**src/rtl/swap_src.sv**
```systemverilog
// ---------------------------------------------------------------------------
// swap_src : clocked initiator for the two-channel four-phase swap fabric.
//
// Takes one (d, d1, sel) word over a synchronous valid/ready handshake.
// For each word it raises one bundled-data request on each output channel.
// It also raises one dual-rail control token: ctl_a means pass straight and
// ctl_b means swap. It then runs the full return-to-zero cycle on all three
// channels before it will take another word.
//
// Parameters
//   N   data width of each channel
//   CW  width of the completed-transaction counter (wraps modulo 2^CW)
//
// Ports
//   clk, rst            clock, synchronous active-high reset
//   in_valid/in_ready   word handshake
//   in_d, in_d1         channel-0 / channel-1 payload
//   in_sel              0 = straight (ctl_a), 1 = swap (ctl_b)
//   r_o/a_o/d_o         channel-0 request, acknowledge (async), data
//   r1_o/a1_o/d1_o      channel-1 request, acknowledge (async), data
//   ctl_a/ctl_b/actl_o  control rails and control acknowledge (async)
//   cnt_o               completed four-phase transactions
//   err_o               sticky protocol-violation flag
//
// Build option
//   SWAP_SRC_SYNC_EN    when defined, each ack goes through a two-flop
//                       synchronizer (2-cycle ack latency). When undefined,
//                       each ack is registered once (1-cycle latency), which
//                       suits simulation or same-clock responders.
// ---------------------------------------------------------------------------
module swap_src #(
  parameter int N  = 1,
  parameter int CW = 8
) (
  input  logic          clk,
  input  logic          rst,
  input  logic          in_valid,
  output logic          in_ready,
  input  logic [N-1:0]  in_d,
  input  logic [N-1:0]  in_d1,
  input  logic          in_sel,
  output logic          r_o,
  input  logic          a_o,
  output logic [N-1:0]  d_o,
  output logic          r1_o,
  input  logic          a1_o,
  output logic [N-1:0]  d1_o,
  output logic          ctl_a,
  output logic          ctl_b,
  input  logic          actl_o,
  output logic [CW-1:0] cnt_o,
  output logic          err_o
);

  typedef enum logic [1:0] {
    S_IDLE  = 2'd0,
    S_DRIVE = 2'd1,
    S_RTZ   = 2'd2
  } state_t;

  state_t state;
  state_t state_nx;

  // Synchronized acknowledges.
  logic sa;
  logic sa1;
  logic sactl;

  // The ack flops are deliberately left out of reset. They must keep
  // tracking the real ack levels through a reset. That way a responder
  // still holding stale acks high keeps in_ready low afterwards.
`ifdef SWAP_SRC_SYNC_EN
  logic sa_meta;
  logic sa1_meta;
  logic sactl_meta;

  always_ff @(posedge clk) begin
    sa_meta    <= a_o;
    sa1_meta   <= a1_o;
    sactl_meta <= actl_o;
    sa         <= sa_meta;
    sa1        <= sa1_meta;
    sactl      <= sactl_meta;
  end
`else
  always_ff @(posedge clk) begin
    sa    <= a_o;
    sa1   <= a1_o;
    sactl <= actl_o;
  end
`endif

  logic [2:0] acks;
  logic [2:0] acks_prev;
  logic       acks_hi;
  logic       acks_lo;

  assign acks    = {sactl, sa1, sa};
  assign acks_hi = &acks;
  assign acks_lo = ~(|acks);

  // Previous synchronized ack levels, used to spot an ack that moves
  // the wrong way during a phase.
  always_ff @(posedge clk) begin
    acks_prev <= acks;
  end

  // Control events decoded by the FSM for the datapath below.
  logic accept;
  logic release_req;
  logic complete;
  logic err_set;

  // FSM state register.
  always_ff @(posedge clk) begin
    if (rst) begin
      state <= S_IDLE;
    end else begin
      state <= state_nx;
    end
  end

  // Next-state and event decode.
  // In DRIVE, an ack that falls before every ack is high is a premature
  // withdrawal. In RTZ, an ack that rises is a spurious token. Neither
  // case redirects the FSM. It keeps waiting on acks_hi / acks_lo.
  // A drop cannot happen in the same cycle as acks_hi, so the DRIVE check
  // needs no extra qualification.
  always_comb begin
    state_nx    = state;
    in_ready    = 1'b0;
    accept      = 1'b0;
    release_req = 1'b0;
    complete    = 1'b0;
    err_set     = 1'b0;
    case (state)
      S_IDLE: begin
        in_ready = acks_lo;
        if (in_valid && acks_lo) begin
          accept   = 1'b1;
          state_nx = S_DRIVE;
        end
      end
      S_DRIVE: begin
        if (|(acks_prev & ~acks)) begin
          err_set = 1'b1;
        end
        if (acks_hi) begin
          release_req = 1'b1;
          state_nx    = S_RTZ;
        end
      end
      S_RTZ: begin
        if (|(~acks_prev & acks)) begin
          err_set = 1'b1;
        end
        if (acks_lo) begin
          complete = 1'b1;
          state_nx = S_IDLE;
        end
      end
      default: begin
        state_nx = S_IDLE;
      end
    endcase
  end

  // Requests, rails and data are set on the accept edge itself, so the
  // bundled data is valid the moment the requests rise. Exactly one rail is
  // ever set, so ctl_a & ctl_b can never be 1. The data stays on the bus
  // through RTZ and IDLE until the next accept overwrites it.
  always_ff @(posedge clk) begin
    if (rst) begin
      r_o   <= 1'b0;
      r1_o  <= 1'b0;
      ctl_a <= 1'b0;
      ctl_b <= 1'b0;
      d_o   <= '0;
      d1_o  <= '0;
    end else if (accept) begin
      r_o   <= 1'b1;
      r1_o  <= 1'b1;
      ctl_a <= ~in_sel;
      ctl_b <= in_sel;
      d_o   <= in_d;
      d1_o  <= in_d1;
    end else if (release_req) begin
      r_o   <= 1'b0;
      r1_o  <= 1'b0;
      ctl_a <= 1'b0;
      ctl_b <= 1'b0;
    end
  end

  // Transaction counter. It counts only when the return-to-zero phase
  // completes, so a reset mid-transaction never counts a token.
  always_ff @(posedge clk) begin
    if (rst) begin
      cnt_o <= '0;
    end else if (complete) begin
      cnt_o <= cnt_o + CW'(1);
    end
  end

  // Sticky error flag, cleared only by reset.
  always_ff @(posedge clk) begin
    if (rst) begin
      err_o <= 1'b0;
    end else if (err_set) begin
      err_o <= 1'b1;
    end
  end

endmodule

```
**config.mk**
```make
export PLATFORM = asap7
export DESIGN_NAME = swap_src
export DESIGN_NICKNAME = d
export VERILOG_FILES = /design/src/rtl/swap_src.sv
export SDC_FILE = /design/constraint.sdc
export NUM_CORES = 1
export LEC_CHECK = 0
export BUFFER_PORTS_ARGS = -buffer_cell BUFx2_ASAP7_75t_R
export CORE_MARGIN = 0.75
export CORE_UTILIZATION = 53
export CORNER = BC
export DETAILED_ROUTE_END_ITERATION = 10
export GPL_ROUTABILITY_DRIVEN = 0
export MAX_ROUTING_LAYER = M5
export PLACE_DENSITY = 0.81
export SLEW_MARGIN = 30
export SYNTH_ARGS = -nofsm -noshare
export SYNTH_HDL_FRONTEND = slang
export SYNTH_SLANG_ARGS = --single-unit
```
**constraint.sdc**
```tcl
# times in ps, capacitances in fF
create_clock -name clk -period 170 [get_ports clk]
set_input_delay 34 -clock clk [delete_from_list [all_inputs] [get_ports clk]]
set_output_delay 34 -clock clk [all_outputs]
set_load 0.5 [all_outputs]
```
* Yosys cells after proc, flatten, opt, wreduce, memory -nomap -nowiden
Cells that the tools add are included.
Storage, ports and cells: bits in registers 22, input bits 9, output and inout bits 16
Cells by class: add/sub/neg operators 1, equal/unequal tests 5, muxes and demuxes 18, bitwise gates (word level) 6, reduce and logical (&&, ||, !) cells 8
Operator list (number):
- 2-to-1 mux 1 bit | 13
- OR reduction 3 bit | 3
- adder 8 x 1 -> 8 bit, second input constant | 1
- AND 3 bit | 2
- 2-to-1 mux 2 bit | 3
- inequality test 2 bit, second input constant | 3
- NOT 3 bit | 2
- case mux 2 bit (3 select lines) | 1
- AND reduction 3 bit | 2
- equality test 2 x 1 -> 1 bit, second input constant | 1
- equality test 2 bit, second input constant | 1
- logical NOT 2 bit | 1
- NOT 1 bit | 2
- case mux 1 bit (2 select lines) | 1
- nonzero test 2 bit | 1
- logical AND 1 bit | 1

* Logic depth before layout (Yosys ltp)
Gate-level depths: netlist (run 1).
depth in word-level cells 6, depth in mapped cells 5, gate-level depth less buffers 4

* Worst setup path before layout (run 1)
No wires, ideal clock.
path type register to register, from register sactl, to register cnt_o[7], arrival 140.8 ps, data required time 155.3 ps, slack 14.6 ps, cell stages (with the launch flop) 6, path through DFFHQNx1 -> NAND3x2 -> OR4x1 -> BUFx6f -> OR3x1 -> AOI21x1
On the way: cells in the longest elaborated chain, start to end 3
RTL lines:
- start: declaration | RTL line 67 | logic sactl;
- start signal: assignment | RTL line 89 | sactl <= actl_o;
- OR reduction 3 bit | RTL line 100 | assign acks_lo = ~(|acks);
- 2-to-1 mux 1 bit | RTL line 157 | if (acks_lo) begin
- 2-to-1 mux 1 bit | RTL line 136 | case (state)
- end signal: assignment | RTL line 201 | cnt_o <= cnt_o + CW'(1);
- end: declaration | RTL line 51 | output logic [CW-1:0] cnt_o,
Every way passes these cells. A chain may end at the register's enable or synchronous reset.

* Final worst setup path (run 1)
from register sactl, to output in_ready
On the way: cells in the longest elaborated chain, start to end 3
RTL lines:
- OR reduction 3 bit | RTL line 100
- NOT 1 bit | RTL line 100
- 2-to-1 mux 1 bit | RTL line 136
- end: declaration | RTL line 38 | output logic in_ready,
Every way passes these cells.

==> flow_metrics.py, run 1 <==
metrics = {
    "run_status": {
        "outcome": "finished with violations",
        "violations": "negative setup slack",
    },
    "final_layout": {
        "syn_to_final_growth_pct": 30.22,
        "nets": 151,
        "reg_top3": "cnt_o: 8 flops, acks_prev: 3 flops, state: 2 flops",
        "largest_reg_flops": 8,
        "antenna_cells": 0,
        "final_area_um2": 18.09,
        "final_layout_size_suffix_gt1_share_pct": 47.52,
        "top_register": "cnt_o",
    },
    "detailed_routing": {
        "wl_per_cell_um": 1.339,
        "routed_wl_um": 237,
        "ant_nets": 0,
        "drc_errors": 0,
        "m4_length_um": 18,
        "wl_m2_um": 87,
        "wl_m3_um": 119,
        "drt-initial-drc-count": 36,
        "dr.max_layer_used": "M5",
        "drt_first_pass_iters": 4,
        "drt-vias-per-instance": 5.718,
        "num_vias": 1012,
    },
    "timing": {
        "post-route-period-util_pct": 104.4,
        "worstMarginPinSlew_ps": 59.21,
        "skew_ps": 2.343,
        "rsz0062_at_grt": "yes",
        "max_slew_margin_pct": 81.50,
        "holdWs_ps": 7.980,
        "worst_slack_ps": -7.452,
        "clock.fmax_mhz": 5635,
        "min_period_ps": 177.5,
        "setup_viol": 2,
        "drv_slew": 0,
        "hold_viol": 0,
    },
    "power_and_ir_drop": {
        "fin_total_pwr_w": 0.0003364,
        "power.density_mw_per_mm2": 18590,
        "peakVddDrop_mv": 10.78,
        "leakage_nw": 11.67,
    },
    "clocking": {
        "cts-buffers-inserted": 3,
        "cts.sinks": 22,
        "clockBufferDepth": 2,
        "clock_latency_ps": 34,
        "cts_tree": "built",
        "cts_root_buffer": "BUFx2",
        "clk_pin_slew_ps": 26,
        "h-tree-depth": 1,
    },
    "synth": {
        "seq_area_frac_synth_pct": 46.17,
        "yosys.area.top_type_share_pct": 46.17,
        "syn_area_um2": 13.90,
        "synth_area_leader_cell": "DFFHQNx1",
        "syn_nets": 111,
        "netlist_top_cells_area": "DFFHQNx1 46%, INVx1 6.3%, OA211x2 5.0%, OAI21x1 4.2%, AND3x1 3.8%",
        "postSynthCellCount": 102,
        "yosys_warnings": 1,
        "avgSynthCellArea_um2": 0.1362,
        "ys_seq_elements": 22,
        "synth.distinct_cells": 26,
    },
    "setup_path": {
        "critPathArrivalTime_ps": 143,
        "end_kind": "output port",
        "worstSetupStartpointType": "flip-flop",
        "worstPathRequired_ps": 136,
        "startpoint": "sactl$_DFF_P_",
        "regToRegStartpoint": "sa1$_DFF_P_",
        "path_class": "reg2out",
        "crit_fanout": 2,
    },
    "global_routing": {
        "grt_pass1_vias": 1009,
        "grt_max_degree": 14,
        "track_usage_pct": 9.625,
        "grt_pass1_wl_um": 409,
        "overflow": 0,
    },
    "floorplan": {
        "core_area_um2": 24.67,
        "die_h_um": 6.620,
        "std_cell_rows": 18,
        "start_util_pct": 56.33,
        "die-area_um2": 43.82,
        "die_w_um": 6.620,
        "num_io_pins": 25,
    },
    "placed_design": {
        "portBuffers": 24,
        "hpwl_um": 172.9,
        "postPlaceCellArea_um2": 16.77,
    },
    "run": {
        "cap_violations": 0,
    },
    "hold_path": {
        "hold_class": "in2reg",
        "holdCritStartpoint": "actl_o",
    },
}
## metrics by stage
| step | std cells | TNS, ps | utilization [%] | worst slack, ps |
|---|---|---|---|---|
| finish | 177 | -8.840 | 73.35 | -7.452 |
| global route | 177 | -20.50 | 73.35 | -11.92 |
| CTS | 176 | -7.484 | 72.99 | -7.002 |
| detailed placement | 163 | 0 | 67.97 | 2.851 |
| global placement | 163 | 0 | 67.97 | 4.297 |
| floorplan | 102 | 0 | - | 14.59 |
## cell usage in the layout, fill, tap and decap left out, drive strengths merged
cell	netlist	layout
AO21	3	3
INV	21	21
OA211	6	6
AND3	6	6
OR5	3	3
AOI22	1	1
BUF	4	43
OR4	3	3
OA222	1	1
AO32	2	2
NOR2	3	3
OA21	3	3
OR2	1	1
NAND2	2	2
AOI21	2	2
DFFHQN	22	22
OAI21	5	5
AND2	6	6
OR3	4	4
NAND3	1	1
XNOR2	3	3
## final cells by class
class                      instances  area (µm²)
fill                             136       6.576
sequential                        22       6.444
multi-input combinational         55       6.299
timing repair buffer              39       3.033
tap                               36       1.050
inverter                          21      0.9331
clock buffer                       4      0.3353
## layer usage
layer / global-route usage, % / vias up
M7: - / -
M6: - / 0
M5: 2.869 / 0
M4: 2.273 / 20
M3: 15.58 / 55
M2: 15.15 / 520
M1: - / 417
## synthesized netlist by cell type (all sizes together)
cell type / count
NOR2: 3
AO32: 2
OAI21: 5
OA21: 3
XNOR2: 3
INV: 21
OA211: 6
NAND3: 1
OA222: 1
AOI21: 2
OR2: 1
AOI22: 1
NAND2: 2
AND3: 6
OR4: 3
OR5: 3
AO21: 3
OR3: 4
DFFHQN: 22
BUF: 4
AND2: 6
## power breakdown
part / internal (W) / switching [W] / leakage, nW / total [W]
Combinational: 0.0000208 / 0.0000179 / 7.84 / 0.0000387
Sequential: 0.000198 / 0.00000309 / 3.60 / 0.000201
Clock: 0.0000382 / 0.0000585 / 0.217 / 0.0000968
## repair_timing
item	CTS	global route
setup endpoints to repair	1	3
gates resized for setup	5	0
hold buffers	3	0
hold endpoints to repair	3	0
setup buffers	6	1
## logic make-up after synthesis
kind of cell,Yosys count,synth area share (%)
AOI/OAI and AO/OA,23,18.99
xor gates and xnor gates,3,3.778
buffers and inverters,25,9.339
DFF,22,46.17
and+or+nand+nor,29,21.72
## worst paths after layout
kind	to	cells after the start	slack, ps
max	in_ready	4	-7
min reg2reg	ctl_a$_SDFFE_PP0P_	2	47
max reg2reg	cnt_o[7]$_SDFFE_PP0P_	5	-1
min	sactl$_DFF_P_	2	8
## critical path, stage by stage (launching register included)
cell and delay [ps]:
DFFHQNx1 42, BUFx3 16, AND3x4 20, AND3x1 18
BUFx3 12
Power figures use the tool's default switching activity.
==> run 2: changes to the inputs <==
CORE_UTILIZATION = 50   (was 53)
PLACE_DENSITY = 0.78   (was 0.81)
==> flow_metrics.py, run 2 (same netlist as run 1, synthesis figures left out) <==
metrics = {
    "run_status": {
        "outcome": "complete, no violations",
    },
    "detailed_routing": {
        "wl_per_cell_um": 1.284,
        "routed_wl_um": 226,
        "drc_errors": 0,
        "drt-initial-drc-count": 20,
        "drt-vias-per-instance": 5.563,
        "ant_nets": 0,
        "num_vias": 979,
        "drt_first_pass_iters": 2,
    },
    "timing": {
        "rsz0062_at_grt": "yes",
        "hold_viol": 0,
        "post-route-period-util_pct": 98.82,
        "skew_ps": 2.573,
        "max_slew_margin_pct": 81.17,
        "clock.fmax_mhz": 5952,
        "setup_viol": 0,
        "min_period_ps": 168.0,
        "drv_slew": 0,
        "worstMarginPinSlew_ps": 60.26,
    },
    "clocking": {
        "h-tree-depth": 1,
        "clockBufferDepth": 2,
        "clk_pin_slew_ps": 28,
        "cts_root_buffer": "BUFx2",
        "clock_latency_ps": 35,
        "cts_tree": "built",
        "cts.sinks": 22,
        "cts-buffers-inserted": 3,
    },
    "final_layout": {
        "largest_reg_flops": 8,
        "reg_top3": "cnt_o: 8 flops, acks_prev: 3 flops, state: 2 flops",
        "syn_to_final_growth_pct": 28.96,
        "antenna_cells": 0,
        "mostFrequentLayoutCell": "BUFx2",
        "nets": 148,
        "final_layout_size_suffix_gt1_share_pct": 47.83,
        "fin_util_pct": 66.68,
        "top_register": "cnt_o",
        "final_area_um2": 17.92,
        "final_cell_mix": "29 x BUFx2, 20 x INVx1, 19 x DFFHQNx1, 10 x BUFx3, 6 x OA211x2",
    },
    "setup_path": {
        "critPathArrivalTime_ps": 134,
        "worstPathRequired_ps": 136,
        "crit_fanout": 2,
        "crit_family": "flip-flops",
        "crit_chain": "AND3x4 -> AND3x1 -> BUFx3",
        "worstSetupStartpointType": "flip-flop",
        "path_buf_inv": 1,
        "end_kind": "output port",
        "cp_slowest_stage_delay_ps": 47,
        "path_class": "reg2out",
        "slowest_stage": "DFFHQNx2",
        "reg2reg_slack_ps": 9,
    },
    "power_and_ir_drop": {
        "power.density_mw_per_mm2": 18810,
        "peakVddDrop_mv": 8.476,
        "p_clk_share_pct": 29.3,
        "seq_power_share_pct": 59.7,
        "p_sw_w": 0.00008115,
        "pwr-share-comb_pct": 10.9,
        "swShare_pct": 24.07,
        "internal-power_w": 0.0002559,
        "leakage_nw": 11.41,
    },
    "placed_design": {
        "portBuffers": 24,
        "hpwl_um": 170.4,
        "postPlaceCellArea_um2": 16.83,
    },
    "hold_path": {
        "hold_class": "in2reg",
    },
    "floorplan": {
        "std_cell_rows": 19,
        "start_util_pct": 51.71,
        "die_h_um": 6.771,
        "die_w_um": 6.771,
        "core_area_um2": 26.87,
        "die-area_um2": 45.85,
        "num_io_pins": 25,
    },
    "global_routing": {
        "overflow": 0,
        "grt_pass1_wl_um": 394,
        "grt_pass1_vias": 986,
        "track_usage_pct": 9.067,
        "grt_max_degree": 14,
    },
    "run": {
        "cap_violations": 0,
    },
}
[run 2: cell count changes in the layout (fill, tap and decap cells not counted), sizes merged]
cell / change
BUF: -3
[run 2: what timing repair did]
action,4_1_cts,5_1_grt
setup buffers,4,0
hold buffers,3,0
pin swaps,1,1
cloned,0,0
resized for setup,5,2
endpoints found under the setup margin,1,4
hold endpoints to repair,3,0
[run 2: worst paths after layout]
check        cells past startpoint                   from               endpoint
max                              3          sactl$_DFF_P_               in_ready
max reg2reg                      5            sa1$_DFF_P_  cnt_o[7]$_SDFFE_PP0P_
min                              2                    a_o             sa$_DFF_P_
min reg2reg                      3  cnt_o[7]$_SDFFE_PP0P_  cnt_o[7]$_SDFFE_PP0P_
[run 2: cell type report]
cell class | count | area, µm²
flip-flops and latches | 22 | 6.459
well taps | 38 | 1.108
fillers | 149 | 8.952
inverters | 21 | 0.9331
multi-input cells | 55 | 6.313
repair buffers | 36 | 2.770
clock buffers | 4 | 0.3353
[run 2: metal layers]
layer | vias up | track usage, % | wire, µm
M1 | 409 | - | -
M2 | 502 | 13.36 | 84
M3 | 49 | 14.78 | 112
M4 | 19 | 2.522 | 17
M5 | 0 | 3.213 | 12
M6 | 0 | - | 0
M7 | - | - | 0
[run 2: power groups by stage]
stage	logic (W)	registers, W	clock network, W
floorplan	0.0000192	0.000211	0
finish	0.0000369	0.000201	0.0000989
detailed placement	0.0000300	0.000210	0
global route	0.0000387	0.000202	0.000105
global placement	0.0000296	0.000210	0
CTS	0.0000366	0.000201	0.0000994
[run 2: per-stage QoR]
stage | setup slack (ps) | cells | hold WS (ps) | total power [W] | setup TNS [ps]
2_1_floorplan | 14.59 | 102 | 24.80 | 0.0002297 | 0
4_1_cts | 0.3094 | 176 | 7.531 | 0.0003373 | 0
3_3_place_gp | 5.882 | 165 | 35.75 | 0.0002394 | 0
6_report | 1.998 | 176 | 7.818 | 0.0003371 | 0
3_5_place_dp | 3.003 | 165 | 35.80 | 0.0002400 | 0
5_1_grt | -3.039 | 176 | 5.342 | 0.0003458 | -3.039
==> run 3: changes to the inputs <==
CORE_ASPECT_RATIO = 1.1   (was not set)
==> flow_metrics.py, run 3 (same netlist as run 1, synthesis figures left out) <==
metrics = {
    "run_status": {
        "outcome": "finished with violations",
        "violations": "negative setup slack",
    },
    "clocking": {
        "clock_latency_ps": 35,
        "clk_pin_slew_ps": 27,
        "cts_root_buffer": "BUFx2",
        "h-tree-depth": 1,
        "cts-buffers-inserted": 3,
        "cts_tree": "built",
        "cts.sinks": 22,
        "clockBufferDepth": 2,
    },
    "hold_path": {
        "holdCritStartpoint": "actl_o",
        "hold_class": "in2reg",
    },
    "final_layout": {
        "nets": 149,
        "syn_to_final_growth_pct": 29.90,
        "ff_latch_area_um2": 6.459,
        "antenna_cells": 0,
        "layoutNonFillerInstCount": 179,
        "final_layout_size_suffix_gt1_share_pct": 47.48,
        "top_register": "cnt_o",
        "largest_reg_flops": 8,
        "reg_top3": "cnt_o: 8 flops, acks_prev: 3 flops, state: 2 flops",
        "mostFrequentLayoutCell": "BUFx2",
        "fin_util_pct": 67.28,
        "final_cell_mix": "29 x BUFx2, 20 x INVx1, 19 x DFFHQNx1, 11 x BUFx3, 6 x OA211x2",
        "fillers": 149,
        "multi_input_area_um2": 6.299,
    },
    "global_routing": {
        "track_usage_pct": 9.174,
        "overflow": 0,
        "grt_pass1_wl_um": 418,
        "grt_pass1_vias": 1035,
        "grt_max_degree": 14,
    },
    "floorplan": {
        "die-area_um2": 45.87,
        "start_util_pct": 51.79,
        "core_area_um2": 26.83,
        "die_w_um": 6.526,
        "num_io_pins": 25,
        "std_cell_rows": 20,
        "die_h_um": 7.029,
    },
    "timing": {
        "skew_ps": 3.027,
        "min_period_ps": 181.3,
        "clock.fmax_mhz": 5517,
        "setup_viol": 2,
        "worstMarginPinSlew_ps": 61.20,
        "worst_slack_ps": -11.27,
        "max_slew_margin_pct": 80.87,
        "hold_viol": 0,
        "post-route-period-util_pct": 106.6,
        "drv_slew": 0,
        "rsz0062_at_grt": "yes",
    },
    "setup_path": {
        "end_kind": "output port",
        "regToRegStartpoint": "sa$_DFF_P_",
        "timing.rr.end": "cnt_o[7]$_SDFFE_PP0P_",
        "critPathArrivalTime_ps": 147,
        "cp-endpoint": "in_ready",
        "crit_fanout": 3,
        "path_class": "reg2out",
        "startpoint": "sactl$_DFF_P_",
        "worstSetupStartpointType": "flip-flop",
        "worstPathRequired_ps": 136,
        "reg2reg_slack_ps": -3,
        "reg2regPathDepth": 5,
    },
    "detailed_routing": {
        "drt-vias-per-instance": 5.682,
        "wl_per_cell_um": 1.335,
        "drt-initial-drc-count": 24,
        "drc_errors": 0,
        "drt_first_pass_iters": 4,
        "wl_m2_um": 87,
        "routed_wl_um": 239,
        "m4_length_um": 15,
        "ant_nets": 0,
        "num_vias": 1017,
        "wl_m3_um": 125,
    },
    "placed_design": {
        "post-place-ws_ps": 2.427,
        "hpwl_um": 180.1,
        "portBuffers": 24,
        "placed_cells": 168,
    },
    "power_and_ir_drop": {
        "leakage_nw": 11.57,
        "peakVddDrop_mv": 8.668,
        "power.density_mw_per_mm2": 18640,
        "fin_total_pwr_w": 0.0003364,
    },
    "run": {
        "cap_violations": 0,
    },
}
[run 3: what timing repair did]
action	in CTS	in global routing
hold endpoints to repair	3	0
setup buffers	4	0
hold buffers	3	0
gates resized for setup	6	0
setup endpoints to repair	1	4
[run 3: routing by layer]
metal / GRT usage (%) / share of wire [%] / up-vias
M7: - / 0 / -
M6: - / 0 / 0
M5: 2.950 / 4.6 / 0
M4: 2.336 / 6.3 / 20
M3: 15.02 / 52 / 58
M2: 13.84 / 36 / 526
M1: - / - / 413
[run 3: final cells by class]
class	instances	share of cell area [%]
sequential	22	35.78
multi-input combinational	55	34.90
timing repair buffer	37	15.83
tap	40	6.462
inverter	21	5.170
clock buffer	4	1.858
[run 3: how the worst min path moves through the flow]
stage,endpoint,slack [ps],depth (start not counted)
6_report,sactl$_DFF_P_,8,2
3_5_place_dp,sactl$_DFF_P_,36,1
4_1_cts,sactl$_DFF_P_,8,2
5_1_grt,sactl$_DFF_P_,5,2
2_1_floorplan,sa$_DFF_P_,25,0
3_3_place_gp,sa$_DFF_P_,36,1
[run 3: stage by stage]
stage / hold slack [ps] / area [µm²] / TNS [ps]
finish: 7.753 / 18.05 / -14.32
global route: 5.002 / 18.05 / -31.18
CTS: 7.766 / 18.05 / -12.31
detailed placement: 35.81 / 16.97 / 0
global placement: 35.71 / 16.97 / 0
floorplan: 24.80 / 13.89 / 0
[run 3: power by group]
part           leakage [nW]   total, W  internal (W)  switching [W]
combinational          7.71  0.0000367     0.0000196      0.0000170
sequential             3.64   0.000202      0.000198     0.00000365
clock                 0.217  0.0000981     0.0000382      0.0000598
[run 3: worst max-delay path: stages (launching register included)]
cell and delay [ps]:
DFFHQNx2 45, BUFx3 15, AND3x4 21, AND3x1 18, BUFx3 12
